===== config.mk =====
export PLATFORM = ihp-sg13g2
export DESIGN_NAME = div_period_meter
export DESIGN_NICKNAME = d
export VERILOG_FILES = /design/src/rtl/div_period_meter.sv
export SDC_FILE = /design/constraint.sdc
export NUM_CORES = 1
export LEC_CHECK = 0
export ABC_AREA = 1
export CAP_MARGIN = 20
export CORE_MARGIN = 22
export CORE_UTILIZATION = 40
export CTS_CLUSTER_DIAMETER = 40
export DETAILED_ROUTE_END_ITERATION = 8
export DONT_BUFFER_PORTS = 1
export MAX_ROUTING_LAYER = Metal4
export PLACE_DENSITY_LB_ADDON = 0.3
export SETUP_SLACK_MARGIN = 0.05
export SLEW_MARGIN = 10
export SYNTH_ARGS = -nofsm -noshare
export SYNTH_HDL_FRONTEND = slang
export SYNTH_SLANG_ARGS = --single-unit

===== constraint.sdc =====
create_clock -name IPTCLK -period 1.73 [get_ports IPTCLK]
set_input_delay 0 -clock IPTCLK [delete_from_list [all_inputs] [get_ports IPTCLK]]
set_output_delay 0 -clock IPTCLK [all_outputs]
set_load 0.02 [all_outputs]

===== src/rtl/div_period_meter.sv =====
// div_period_meter: measures the period of a slow divided clock SIG in cycles of IPTCLK.
// SIG is synchronized, rising edges are detected, and the count between consecutive
// rises is reported on PERIOD with a one-cycle VALID strobe. Counts saturate at all-ones.
// Optional feature macro: HIGHTIME_EN adds a high-time counter and the HIGHT output.
module div_period_meter #(
    parameter int unsigned CW = 16
) (
    input  logic          IPTCLK,
    input  logic          IPTRST,
    input  logic          SIG,
`ifdef HIGHTIME_EN
    output logic [CW-1:0] HIGHT,
`endif
    output logic [CW-1:0] PERIOD,
    output logic          VALID,
    output logic          OVF
);

    localparam logic [CW-1:0] CntMax = '1;
    localparam logic [CW-1:0] CntOne = CW'(1);

    typedef enum logic {StIdle, StRun} state_e;

    state_e        state_q, state_d;
    logic          s1, s2, s3;
    logic          rise;
    logic [CW-1:0] cnt_q, cnt_d;
    logic          sat_q, sat_d;
    logic [CW-1:0] period_q, period_d;
    logic          ovf_q, ovf_d;
    logic          valid_q, valid_d;

`ifdef HIGHTIME_EN
    logic [CW-1:0] hcnt_q, hcnt_d;
    logic [CW-1:0] hight_q, hight_d;
`endif

    // Two-flop synchronizer plus one delay stage for edge detection
    always_ff @(posedge IPTCLK or posedge IPTRST) begin
        if (IPTRST) begin
            s1 <= 1'b0;
            s2 <= 1'b0;
            s3 <= 1'b0;
        end else begin
            s1 <= SIG;
            s2 <= s1;
            s3 <= s2;
        end
    end

    assign rise = s2 & ~s3;

    // Next-state and result logic; the counter saturates instead of wrapping
    always_comb begin
        state_d  = state_q;
        cnt_d    = cnt_q;
        sat_d    = sat_q;
        period_d = period_q;
        ovf_d    = ovf_q;
        valid_d  = 1'b0;
`ifdef HIGHTIME_EN
        hight_d  = hight_q;
`endif
        case (state_q)
            StIdle: begin
                // First rise only starts the measurement
                if (rise) begin
                    state_d = StRun;
                    cnt_d   = CntOne;
                    sat_d   = 1'b0;
                end
            end
            StRun: begin
                if (rise) begin
                    period_d = cnt_q;
                    // A count that reached all-ones is reported as overflow even when
                    // the rise lands exactly on the saturating cycle
                    ovf_d    = sat_q | (cnt_q == CntMax);
                    valid_d  = 1'b1;
`ifdef HIGHTIME_EN
                    hight_d  = hcnt_q;
`endif
                    cnt_d    = CntOne;
                    sat_d    = 1'b0;
                end else if (cnt_q != CntMax) begin
                    cnt_d = cnt_q + CntOne;
                end else begin
                    sat_d = 1'b1;
                end
            end
            default: state_d = StIdle;
        endcase
    end

`ifdef HIGHTIME_EN
    // High-time counter: restarts on each rise, accumulates cycles with s2 high
    always_comb begin
        hcnt_d = hcnt_q;
        if (rise) begin
            hcnt_d = CntOne;
        end else if (s2 && (hcnt_q != CntMax)) begin
            hcnt_d = hcnt_q + CntOne;
        end
    end

    // High-time state and result registers
    always_ff @(posedge IPTCLK or posedge IPTRST) begin
        if (IPTRST) begin
            hcnt_q  <= '0;
            hight_q <= '0;
        end else begin
            hcnt_q  <= hcnt_d;
            hight_q <= hight_d;
        end
    end

    assign HIGHT = hight_q;
`endif

    // Measurement state and result registers
    always_ff @(posedge IPTCLK or posedge IPTRST) begin
        if (IPTRST) begin
            state_q  <= StIdle;
            cnt_q    <= '0;
            sat_q    <= 1'b0;
            period_q <= '0;
            ovf_q    <= 1'b0;
            valid_q  <= 1'b0;
        end else begin
            state_q  <= state_d;
            cnt_q    <= cnt_d;
            sat_q    <= sat_d;
            period_q <= period_d;
            ovf_q    <= ovf_d;
            valid_q  <= valid_d;
        end
    end

    assign PERIOD = period_q;
    assign VALID  = valid_q;
    assign OVF    = ovf_q;

endmodule


Yosys cells after proc, flatten, opt, wreduce, memory -nomap -nowiden
Cells that the tools add are included.
Storage, ports and cells
  logic and storage cells: 33
  input port bits: 3
  bits in registers: 39
Operators by class
  bitwise gates (word level): 4
  equal/unequal tests: 5
  multiplexer cells: 11
  reductions and logical operators: 3
  add/subtract/negate cells: 1
Operators with widths (number)
  16-bit 2-to-1 mux: 3
  16-bit case mux with 2 select lines: 1
  16-bit by 1-bit adder with 16-bit output, second input constant: 1
  16-bit == test, second input constant: 1
  16-bit inequality test, second input constant: 1
  1-bit 2-to-1 mux: 6
  2-bit AND reduction: 3
  3-bit by 1-bit inequality test with 1-bit output, second input constant: 1
  3-bit inequality test, second input constant: 1
  2-bit inequality test, second input constant: 1
  1-bit inverter: 2
  1-bit case mux with 2 select lines: 1
  1-bit AND: 1
  1-bit OR: 1

Logic depth before layout (Yosys ltp)
Gate-level depths: netlist of the first run.
  depth in word-level cells: 4
  depth in mapped cells: 11
  mapped depth without buffers: 10

Worst setup path after synthesis of the first run
Ideal clock, no wire load.
  path type: flip-flop to flip-flop
  start point: register cnt_q[0]
  end point: register cnt_q[1]
  data arrival time: 1373 ps
  path slack: 238 ps
  path buffers: 1
  required time: 1611 ps
  period minus slack after synthesis: 1492 ps
  stages on the path, launching flop included: 12
  setup time: 119 ps
  cell sequence: dfrbpq_1 nand2_2 nor3_2 nand4_1 nor3_2 nand4_1 nor3_2 nand3_1 nand2_2 buf_8 nand2_1 nand2_1
On the way
  longest elaborated chain between the ends: 4
Ends and longest elaborated chain
  start, declared: line 27  | logic [CW-1:0] cnt_q, cnt_d;
  start signal, assigned: line 131  | cnt_q <= cnt_d;
  16-bit by 1-bit adder with 16-bit output: line 86  | cnt_d = cnt_q + CntOne;
  16-bit 2-to-1 mux: line 85  | end else if (cnt_q != CntMax) begin
  16-bit 2-to-1 mux: line 74  | if (rise) begin
  16-bit case mux with 2 select lines: line 64  | case (state_q)
Parallel ways exist; a longest one is shown, timed or not. The select of a mux whose other input is x is not followed.
A chain may end at the register's enable or synchronous reset.

Worst setup path in the final report of the first run
  start point: register cnt_q[1]
  end point: register cnt_q[4]
The elaborated chain is that of the path after synthesis.

==> results of run 1 <==
==> cells in the final DEF, fill, tap and decap left out <==
cell | Yosys | routed
dfrbpq_1 | 39 | 37
nand2_1 | 49 | 31
inv_1 | 28 | 29
nor2_1 | 27 | 27
buf_1 | 4 | 26
nand2_2 | 4 | 22
a21oi_1 | 19 | 19
nand3_1 | 14 | 14
buf_4 | 0 | 9
nor3_2 | 3 | 3
buf_8 | 1 | 3
nand4_1 | 2 | 2
o21ai_1 | 2 | 2
dfrbpq_2 | 0 | 2
inv_2 | 1 | 1
nor2b_1 | 1 | 1
dlygate4sd3_1 | 0 | 1
==> registers in the layout, indices dropped and copies added (netlist names) <==
signal	count
s3	1
s1	1
VALID	1
sat_q	1
s2	1
state_q	1
OVF	1
cnt_q	16
PERIOD	16
==> power groups by stage <==
| stage | combinational (uW) | sequential, uW | clock (uW) |
|---|---|---|---|
| 6_report | 131 | 1410 | 382 |
| 5_1_grt | 151 | 1420 | 427 |
| 4_1_cts | 114 | 1420 | 395 |
| 3_5_place_dp | 111 | 1430 | 0 |
| 3_3_place_gp | 110 | 1430 | 0 |
| 2_1_floorplan | 89.6 | 1410 | 0 |
==> critical path, stage by stage, from the launching register on <==
cell and delay [ns]:
dfrbpq_2 0.20, nand2_2 0.07, nor3_2 0.13, nand4_1 0.19
nor3_2 0.14, nand4_1 0.17, nor3_2 0.15, nand3_1 0.14
nand2_2 0.10, buf_8 0.10, nand2_1 0.04, nand2_1 0.04
==> what timing repair did <==
item                                    CTS  global route
hold buffers                              1             0
setup buffers                             0            14
endpoints found under the hold margin     1             0
endpoints found under the setup margin    0            14
gates resized for setup                   0            24
==> stage by stage <==
stage / power, uW / setup slack [ns] / area (um2) / instances
6_report: 1930 / 0.152 / 3540 / 229
3_5_place_dp: 1540 / 0.116 / 3170 / 204
4_1_cts: 1930 / 0.0883 / 3330 / 215
2_1_floorplan: 1500 / 0.238 / 3120 / 194
3_3_place_gp: 1540 / 0.184 / 3170 / 204
5_1_grt: 2000 / 0.00186 / 3540 / 229
==> cells by family (layout without fill, tap and decap cells) <==
kind of cell | after synthesis | after routing | synth area share (%)
AND/OR/NAND/NOR | 100 | 100 | 25.7
flip-flops | 39 | 39 | 61.3
buffers and inverters | 34 | 69 | 6.81
AO/OA/AOI/OAI | 21 | 21 | 6.12
==> cell type report <==
cell class / count / share of cell area (%)
clock buffer: 9 / 3.69
inverter: 29 / 4.51
multi-input combinational: 121 / 29.9
timing repair buffer: 30 / 7.78
clock inverter: 1 / 0.154
sequential: 39 / 54.0
==> metal layers <==
layer / routed length [um] / GRT usage [%] / vias up
Metal1: - / - / 709
Metal2: 2680 / 9.50 / 558
Metal3: 1960 / 6.19 / 2
Metal4: 7 / 0 / 0
Metal5: 0 / - / -
==> worst max path at each step <==
| stage | start | slack, ns | endpoint | cells past startpoint |
|---|---|---|---|---|
| 6_report | cnt_q[1] | 0.15 | cnt_q[4] | 11 |
| 3_5_place_dp | cnt_q[0] | 0.12 | cnt_q[6] | 11 |
| 4_1_cts | cnt_q[0] | 0.09 | cnt_q[8] | 11 |
| 5_1_grt | cnt_q[1] | 0.002 | cnt_q[8] | 11 |
| 3_3_place_gp | cnt_q[0] | 0.18 | cnt_q[5] | 11 |
| 2_1_floorplan | cnt_q[0] | 0.24 | cnt_q[1] | 11 |
==> summary.md, run 1 <==
| Metric | Value |
|---|---|
| Post-synthesis net count | `197` |
| Clk_skew | `0.00332 ns` |
| Bufs on Longest Clock Path | `2` |
| Post-synth top area share | `61.3%` |
| Min Hold Slack | `0.0156 ns` |
| Die Area | `0.0175 mm2` |
| Antenna violations before repair | `0` |
| Worst slew pin tran | `0.322 ns` |
| Number of global-route vias before repair | `1269` |
| Grt ovf | `0` |
| CP Launch Type | `register` |
| Crit-path max FO | `4` |
| Crit path kind | `reg2reg` |
| Pleak | `0.270 uW` |
| CTS Buf Count | `9` |
| Max_cap viols | `0` |
| Worst R2R Start | `cnt_q[1]` |
| Total Wirelength | `4.65 mm` |
| I/O pin count | `21` |
| Root Driver | `buf_4` |
| H-tree levels | `3` |
| Period minus WS final | `1.58 ns` |
| CTS sink cnt | `39` |
| GR Util All Layers | `5.32%` |
| Arr. time, crit path | `1.69 ns` |
| Synthesis warning total | `1` |
| Setup violations, final | `0` |
| Clock share of power | `19.8%` |
| Reg area | `0.00191 mm2` |
| Sequential share of the synthesized area | `61.3%` |
| Max-fanout violation count | `0` |
| Mapped Avg Cell Area | `16.1 um2` |
| Comb power frac | `6.8%` |
| Fin. Hold Viols | `0` |
| RSZ-0062 raised after global routing | `true` |
| Area Growth Syn to Fin | `13.7%` |
| Fraction of layout cells with a size suffix above 1 | `17.5%` |
| Core ar. | `0.00764 mm2` |
| P_int | `1580 uW` |
| Max IR drop VDD | `2780 uV` |
| DR pass1 iterations | `4` |
| Worst Reg-to-Reg Cells | `11` |
| Clock slew at reported path FFs | `0.04 ns` |
| Final max-slew violation count | `0` |
| Port Buffers | `0` |
| Synthesized area | `0.00312 mm2` |
| Most frequent cells after synthesis | `nand2_1, dfrbpq_1, inv_1` |
| HP Class | `in2async` |
| Largest cells by area after synthesis | `dfrbpq_1, nand2_1, nor2_1, a21oi_1, inv_1` |
| Rows | `23` |
| Most instantiated library cell after synthesis | `nand2_1` |
| Post-synth top area cell | `dfrbpq_1` |
| PD cells | `544 mW/mm2` |
| DP HPWL | `3.39 mm` |
| #FFs+latches synth | `39` |
| Status | `finished clean` |
| Syn Inst Count | `194` |
| # DRC | `0` |
| Well tap count | `0` |
| P_sw | `348 uW` |
| Utilization after layout | `46.4%` |
| Later-pin clock latency in the skew report | `0.22 ns` |
| Req. time, crit path | `1.84 ns` |
| Largest net degree at the start of global routing | `9` |
| Reg-to-Reg End | `cnt_q[4]` |
| Wire length per cell | `20.3 um` |
| Final period util | `91.2%` |
| Vias | `1269` |
| Fill cells | `470` |
| DRT iter0 DRCs | `67` |
| Most used DFF post-synth | `dfrbpq_1` |
| CTS tree | `done` |
| GP Congestion | `0.583` |
| Post-DRT Antenna Nets | `0` |
| Global-route wire length before repair | `7.29 mm` |
| Layout Nets | `233` |
| Area of the multi-input gates | `0.00106 mm2` |
| Max_slew headroom | `87.2%` |
| Fmax | `634 MHz` |
| Initial core utilization | `40.8%` |
| Die height | `132 um` |
| Post-synth cell types | `14` |
| Setup TNS | `0 ns` |
| Register-to-register setup slack | `0.15 ns` |
| Vias per cell | `5.54` |
| Switching Fraction | `18.1%` |
| Flop pwr share | `73.4%` |
| Antenna Cells | `0` |
| Crit. End Element | `register` |
| Die W | `132 um` |
No activity file was read; power rests on OpenSTA's default activity.
==> run 2, diff against run 1 <==
Settings changed: CELL_PAD_IN_SITES_DETAIL_PLACEMENT set to 1, CELL_PAD_IN_SITES_GLOBAL_PLACEMENT set to 2.
==> run 2 against run 1 <==
  * Clock power up 2%
  * Routed wire length up 15%
  * Highest routed layer unchanged
  * Global-route usage up 0.98 points
  * Critical endpoint is now cnt_q[3]
  * Non-clock buffer count up 3
  * Sequential power about the same
  * Register-to-register slack worse by 0.05 ns
  * Core utilization about the same
  * Critical path depth unchanged
  * Worst hold slack better by 0.023 ns
  * Largest cell class unchanged
  * Critical path type unchanged
  * Clock-buffer cell count unchanged
  * Die area unchanged
==> summary.md, run 2 (synthesized netlist as in run 1, its figures left out) <==
| Metric | Value |
|---|---|
| Status | `finished clean` |
| Number of global-route vias before repair | `1444` |
| Max-fanout violation count | `0` |
| I/O pin count | `21` |
| Vias per cell | `5.74` |
| Initial core utilization | `40.8%` |
| Final WS setup | `0.0997 ns` |
| Cell Chain, Critical Path | `nand2_2 > nor3_2 > nand4_1 > nor3_2 > nand4_1 > nor3_2 > nand3_1 > nand2_2 > buf_2 > nand2_2 > nand2_1` |
| Core ar. | `0.00764 mm2` |
| Vias | `1331` |
| CP bufs+invs | `1` |
| Crit path kind | `reg2reg` |
| Antenna violations before repair | `0` |
| Max_cap viols | `0` |
| DRT iter0 DRCs | `37` |
| Metal4 routed WL | `10 um` |
| Root Driver | `buf_4` |
| Grt ovf | `0` |
| Req. time, crit path | `1.84 ns` |
| DP HPWL | `3.94 mm` |
| Die W | `132 um` |
| Layout Nets | `236` |
| RSZ-0062 raised after global routing | `true` |
| Slowest CP cell | `dfrbpq_2` |
| DR WL Metal3 | `2.30 mm` |
| CTS tree | `done` |
| Die Area | `0.0175 mm2` |
| Global-route wire length before repair | `8.76 mm` |
| DRT Metal2 WL | `3.04 mm` |
| HP Class | `in2async` |
| Fraction of layout cells with a size suffix above 1 | `17.7%` |
| Largest net degree at the start of global routing | `9` |
| Worst slew pin tran | `0.347 ns` |
| CP Launch Type | `register` |
| Fin. Hold Viols | `0` |
| Crit-path max FO | `6` |
| Fmax | `613 MHz` |
| Rows | `23` |
| Bufs on Longest Clock Path | `2` |
| Die height | `132 um` |
| Wire length per cell | `23.1 um` |
| Worst R2R Start | `cnt_q[0]` |
| Max_slew headroom | `86.2%` |
| Most frequent cells in the layout | `dfrbpq_1, nand2_1, buf_1` |
| Later-pin clock latency in the skew report | `0.22 ns` |
| Commonest non-fill, non-tap cell in the layout | `dfrbpq_1` |
| Pre-CTS setup slack | `0.0859 ns` |
| GP Congestion | `0.597` |
| Arr. time, crit path | `1.74 ns` |
| Well tap count | `0` |
| Area Growth Syn to Fin | `13.6%` |
| Pleak | `0.249 uW` |
| Cell family with most CP delay | `simple AND/OR/NAND/NOR gates` |
| Setup violations, final | `0` |
| DR pass1 iterations | `4` |
| PD cells | `546 mW/mm2` |
| # DRC | `0` |
| CTS Buf Count | `9` |
| Final max-slew violation count | `0` |
| Clock slew at reported path FFs | `0.04 ns` |
| Final period util | `94.2%` |
| Max IR drop VDD | `2320 uV` |
| Critical path startpoint | `cnt_q[0]` |
| Min Hold Slack | `0.0389 ns` |
| Post-DRT Antenna Nets | `0` |
| Port Buffers | `0` |
| Total Wirelength | `5.35 mm` |
| Period minus WS final | `1.63 ns` |
| Crit. End Element | `register` |
| Max incr delay on CP | `0.20 ns` |
| Clk_skew | `0.00400 ns` |
| Antenna Cells | `0` |
| H-tree levels | `3` |
| CTS sink cnt | `39` |
| GR Util All Layers | `6.31%` |
-- run 2: changes by cell type in the layout (fill, tap and decap cells not counted), sizes merged --
cell / change
buf: +3
-- run 2: worst paths after layout --
check / to / slack, ns / depth (start not counted)
max reg2reg: cnt_q[3] / 0.1 / 11
min reg2reg: s2 / 0.19 / 0
max: cnt_q[3] / 0.1 / 11
min in group IPTCLK: s1 / 0.17 / 1
min: PERIOD[11] / 0.04 / 1
max in group asynchronous: cnt_q[15] / 1.14 / 3
-- run 2: metrics by stage --
stage          utilization (%)  TNS (ns)  power (uW)  cells  instance area, um2
6_report                  46.4         0        1930    232                3540
5_1_grt                   46.4     -1.16        2020    232                3540
2_1_floorplan                -         0        1500    194                3120
4_1_cts                   43.9         0        1940    217                3350
3_5_place_dp              41.9         0        1550    206                3200
3_3_place_gp              41.9         0        1540    206                3200
-- run 2: metal layers --
layer   global-route usage (%)  up-vias  part of all wire, %
Metal1                       -      714                    -
Metal3                    7.49        2                   43
Metal4                       0        0                 0.19
Metal2                    11.1      615                   57
Metal5                       -        -                    0
-- run 2: area by class of cell --
class | instances | area [um2]
multi-input combinational | 121 | 1060
sequential | 39 | 1910
timing repair buffer | 33 | 267
inverter | 29 | 161
clock inverter | 1 | 5.44
fill | 534 | 4100
clock buffer | 9 | 131
-- run 2: repair_timing --
| action | in CTS | in global routing |
|---|---|---|
| hold buffers | 1 | 0 |
| setup buffers | 0 | 15 |
| gates resized for setup | 0 | 23 |
| endpoints found under the setup margin | 0 | 17 |
| hold endpoints to repair | 1 | 0 |
-- run 2: report_power, final --
| group | internal (uW) | total, uW | switching [uW] |
|---|---|---|---|
| clock network | 192 | 389 | 196 |
| registers | 1330 | 1410 | 81.5 |
| logic | 50.8 | 131 | 79.9 |
==> run 3, diff against run 2 <==
Settings changed: CORE_MARGIN 22 to 25.
==> run 3 against run 2 <==
  * Fmax rose by 5.8%
  * Combinational power barely moved
  * Global-route usage down 0.66 points
  * Register-to-register slack better by 0.09 ns
  * Sequential power about the same
  * Flip-flop and latch count is the same
  * Worst hold slack better by 0.13 ns
  * Cell area fell by 1.1%
  * Cell count shrank 1.3%
  * Total power increased by 0.17%
  * Critical path type unchanged
  * Largest cell class unchanged
  * Highest routed layer unchanged
==> summary.md, run 3 (synthesized netlist as in run 1, its figures left out) <==
| Metric | Value |
|---|---|
| Antenna Cells | `0` |
| Die Area | `0.0191 mm2` |
| Initial core utilization | `42.9%` |
| Setup TNS | `0 ns` |
| Reg area | `0.00192 mm2` |
| GP Congestion | `0.561` |
| Vias | `1305` |
| Final Non-Filler Cells | `229` |
| Later-pin clock latency in the skew report | `0.23 ns` |
| Wire length per cell | `23.4 um` |
| DP HPWL | `4.01 mm` |
| DR pass1 iterations | `4` |
| Antenna violations before repair | `0` |
| Max IR drop VDD | `14300 uV` |
| DR WL Metal3 | `2.28 mm` |
| Total Wirelength | `5.35 mm` |
| Core ar. | `0.00726 mm2` |
| CTS Buf Count | `9` |
| DRT iter0 DRCs | `76` |
| Critical path startpoint | `cnt_q[1]` |
| Req. time, crit path | `1.84 ns` |
| Worst R2R Start | `cnt_q[1]` |
| H-tree levels | `3` |
| Status | `finished clean` |
| PD cells | `553 mW/mm2` |
| CP Launch Type | `register` |
| Period minus WS final | `1.54 ns` |
| Final max-slew violation count | `0` |
| Reg-to-Reg End | `cnt_q[12]` |
| Number of global-route vias before repair | `1404` |
| HP Class | `in2reg` |
| Max-fanout violation count | `0` |
| Clock slew at reported path FFs | `0.04 ns` |
| CTS sink cnt | `39` |
| Area of the multi-input gates | `0.00101 mm2` |
| Port Buffers | `0` |
| GR Util All Layers | `5.64%` |
| Clk_skew | `0.00552 ns` |
| Area Growth Syn to Fin | `12.3%` |
| Most frequent cells in the layout | `nand2_1, dfrbpq_1, inv_1` |
| Setup violations, final | `0` |
| Max_slew headroom | `90.6%` |
| Placed Cells | `206` |
| Root Driver | `buf_4` |
| Grt ovf | `0` |
| Commonest non-fill, non-tap cell in the layout | `nand2_1` |
| Rows | `22` |
| Worst slew pin tran | `0.235 ns` |
| Register-to-register setup slack | `0.19 ns` |
| Final period util | `89.1%` |
| Global-route wire length before repair | `8.72 mm` |
| Crit. End Element | `register` |
| Post-DRT Antenna Nets | `0` |
| Max_cap viols | `0` |
| Arr. time, crit path | `1.65 ns` |
| Crit-path max FO | `8` |
| Fmax | `649 MHz` |
| Post-DP Area | `0.00319 mm2` |
| CTS tree | `done` |
| End of the critical path | `cnt_q[12]` |
| Layout Nets | `233` |
| Finished Cell Area | `0.00350 mm2` |
| Die height | `138 um` |
| Vias per cell | `5.70` |
| Largest net degree at the start of global routing | `9` |
| Min Hold Slack | `0.170 ns` |
| Bufs on Longest Clock Path | `2` |
| Fin. Hold Viols | `0` |
| Die W | `138 um` |
| Fill cells | `521` |
| I/O pin count | `21` |
| Worst Reg-to-Reg Cells | `11` |
| DRT Metal2 WL | `3.06 mm` |
| Metal4 routed WL | `12 um` |
| Fraction of layout cells with a size suffix above 1 | `13.5%` |
| Well tap count | `0` |
| RSZ-0062 raised after global routing | `false` |
| Crit path kind | `reg2reg` |
| Pleak | `0.224 uW` |
| # DRC | `0` |
| Utilization after layout | `48.2%` |
| Hold_sp | `SIG` |
## run 3: how the worst min path moves through the flow
stage / to / cells past startpoint
global route: s1 / 1
CTS: s1 / 1
floorplan: s1 / 0
global placement: s1 / 0
detailed placement: s1 / 0
finish: s1 / 1
## run 3: metrics by stage
step / total power, uW / worst slack (ns)
final: 1940 / 0.189
after global routing: 2020 / 0.0563
after CTS: 1950 / 0.140
after detailed placement: 1550 / 0.0616
after global placement: 1540 / 0.150
after floorplan: 1500 / 0.238
## run 3: cell type report
class	count	share of cell area (%)
clock inverter	1	0.156
timing repair buffer	30	7.78
inverter	29	4.61
clock buffer	9	3.73
sequential	39	54.7
multi-input combinational	121	29.0
## run 3: report_power, final
group / internal [uW] / switching, uW / total, uW
registers: 1330 / 82.9 / 1420
clock network: 192 / 197 / 389
logic: 52.0 / 78.1 / 130
total: 1580 / 358 / 1940
## run 3: repair_timing
action                                  in CTS  in global routing
resized for setup                            1                 13
endpoints found under the setup margin       1                 17
hold buffers                                 2                  0
setup buffers                                1                 10
pin swaps                                    1                  7
endpoints found under the hold margin        2                  0
## run 3: critical path: stages, from the launching register on
cell,delay [ns]
dfrbpq_2,0.20
nand2_2,0.06
nor3_2,0.13
nand4_1,0.16
nor3_2,0.14
nand4_1,0.18
nor3_2,0.15
nand3_1,0.14
nand2_2,0.08
buf_8,0.10
nand2_1,0.05
nand2_1,0.03
## run 3: routing by layer
layer | global-route usage, % | part of all wire [%]
Metal2 | 10.6 | 57
Metal5 | - | 0
Metal3 | 6.21 | 43
Metal4 | 0 | 0.22
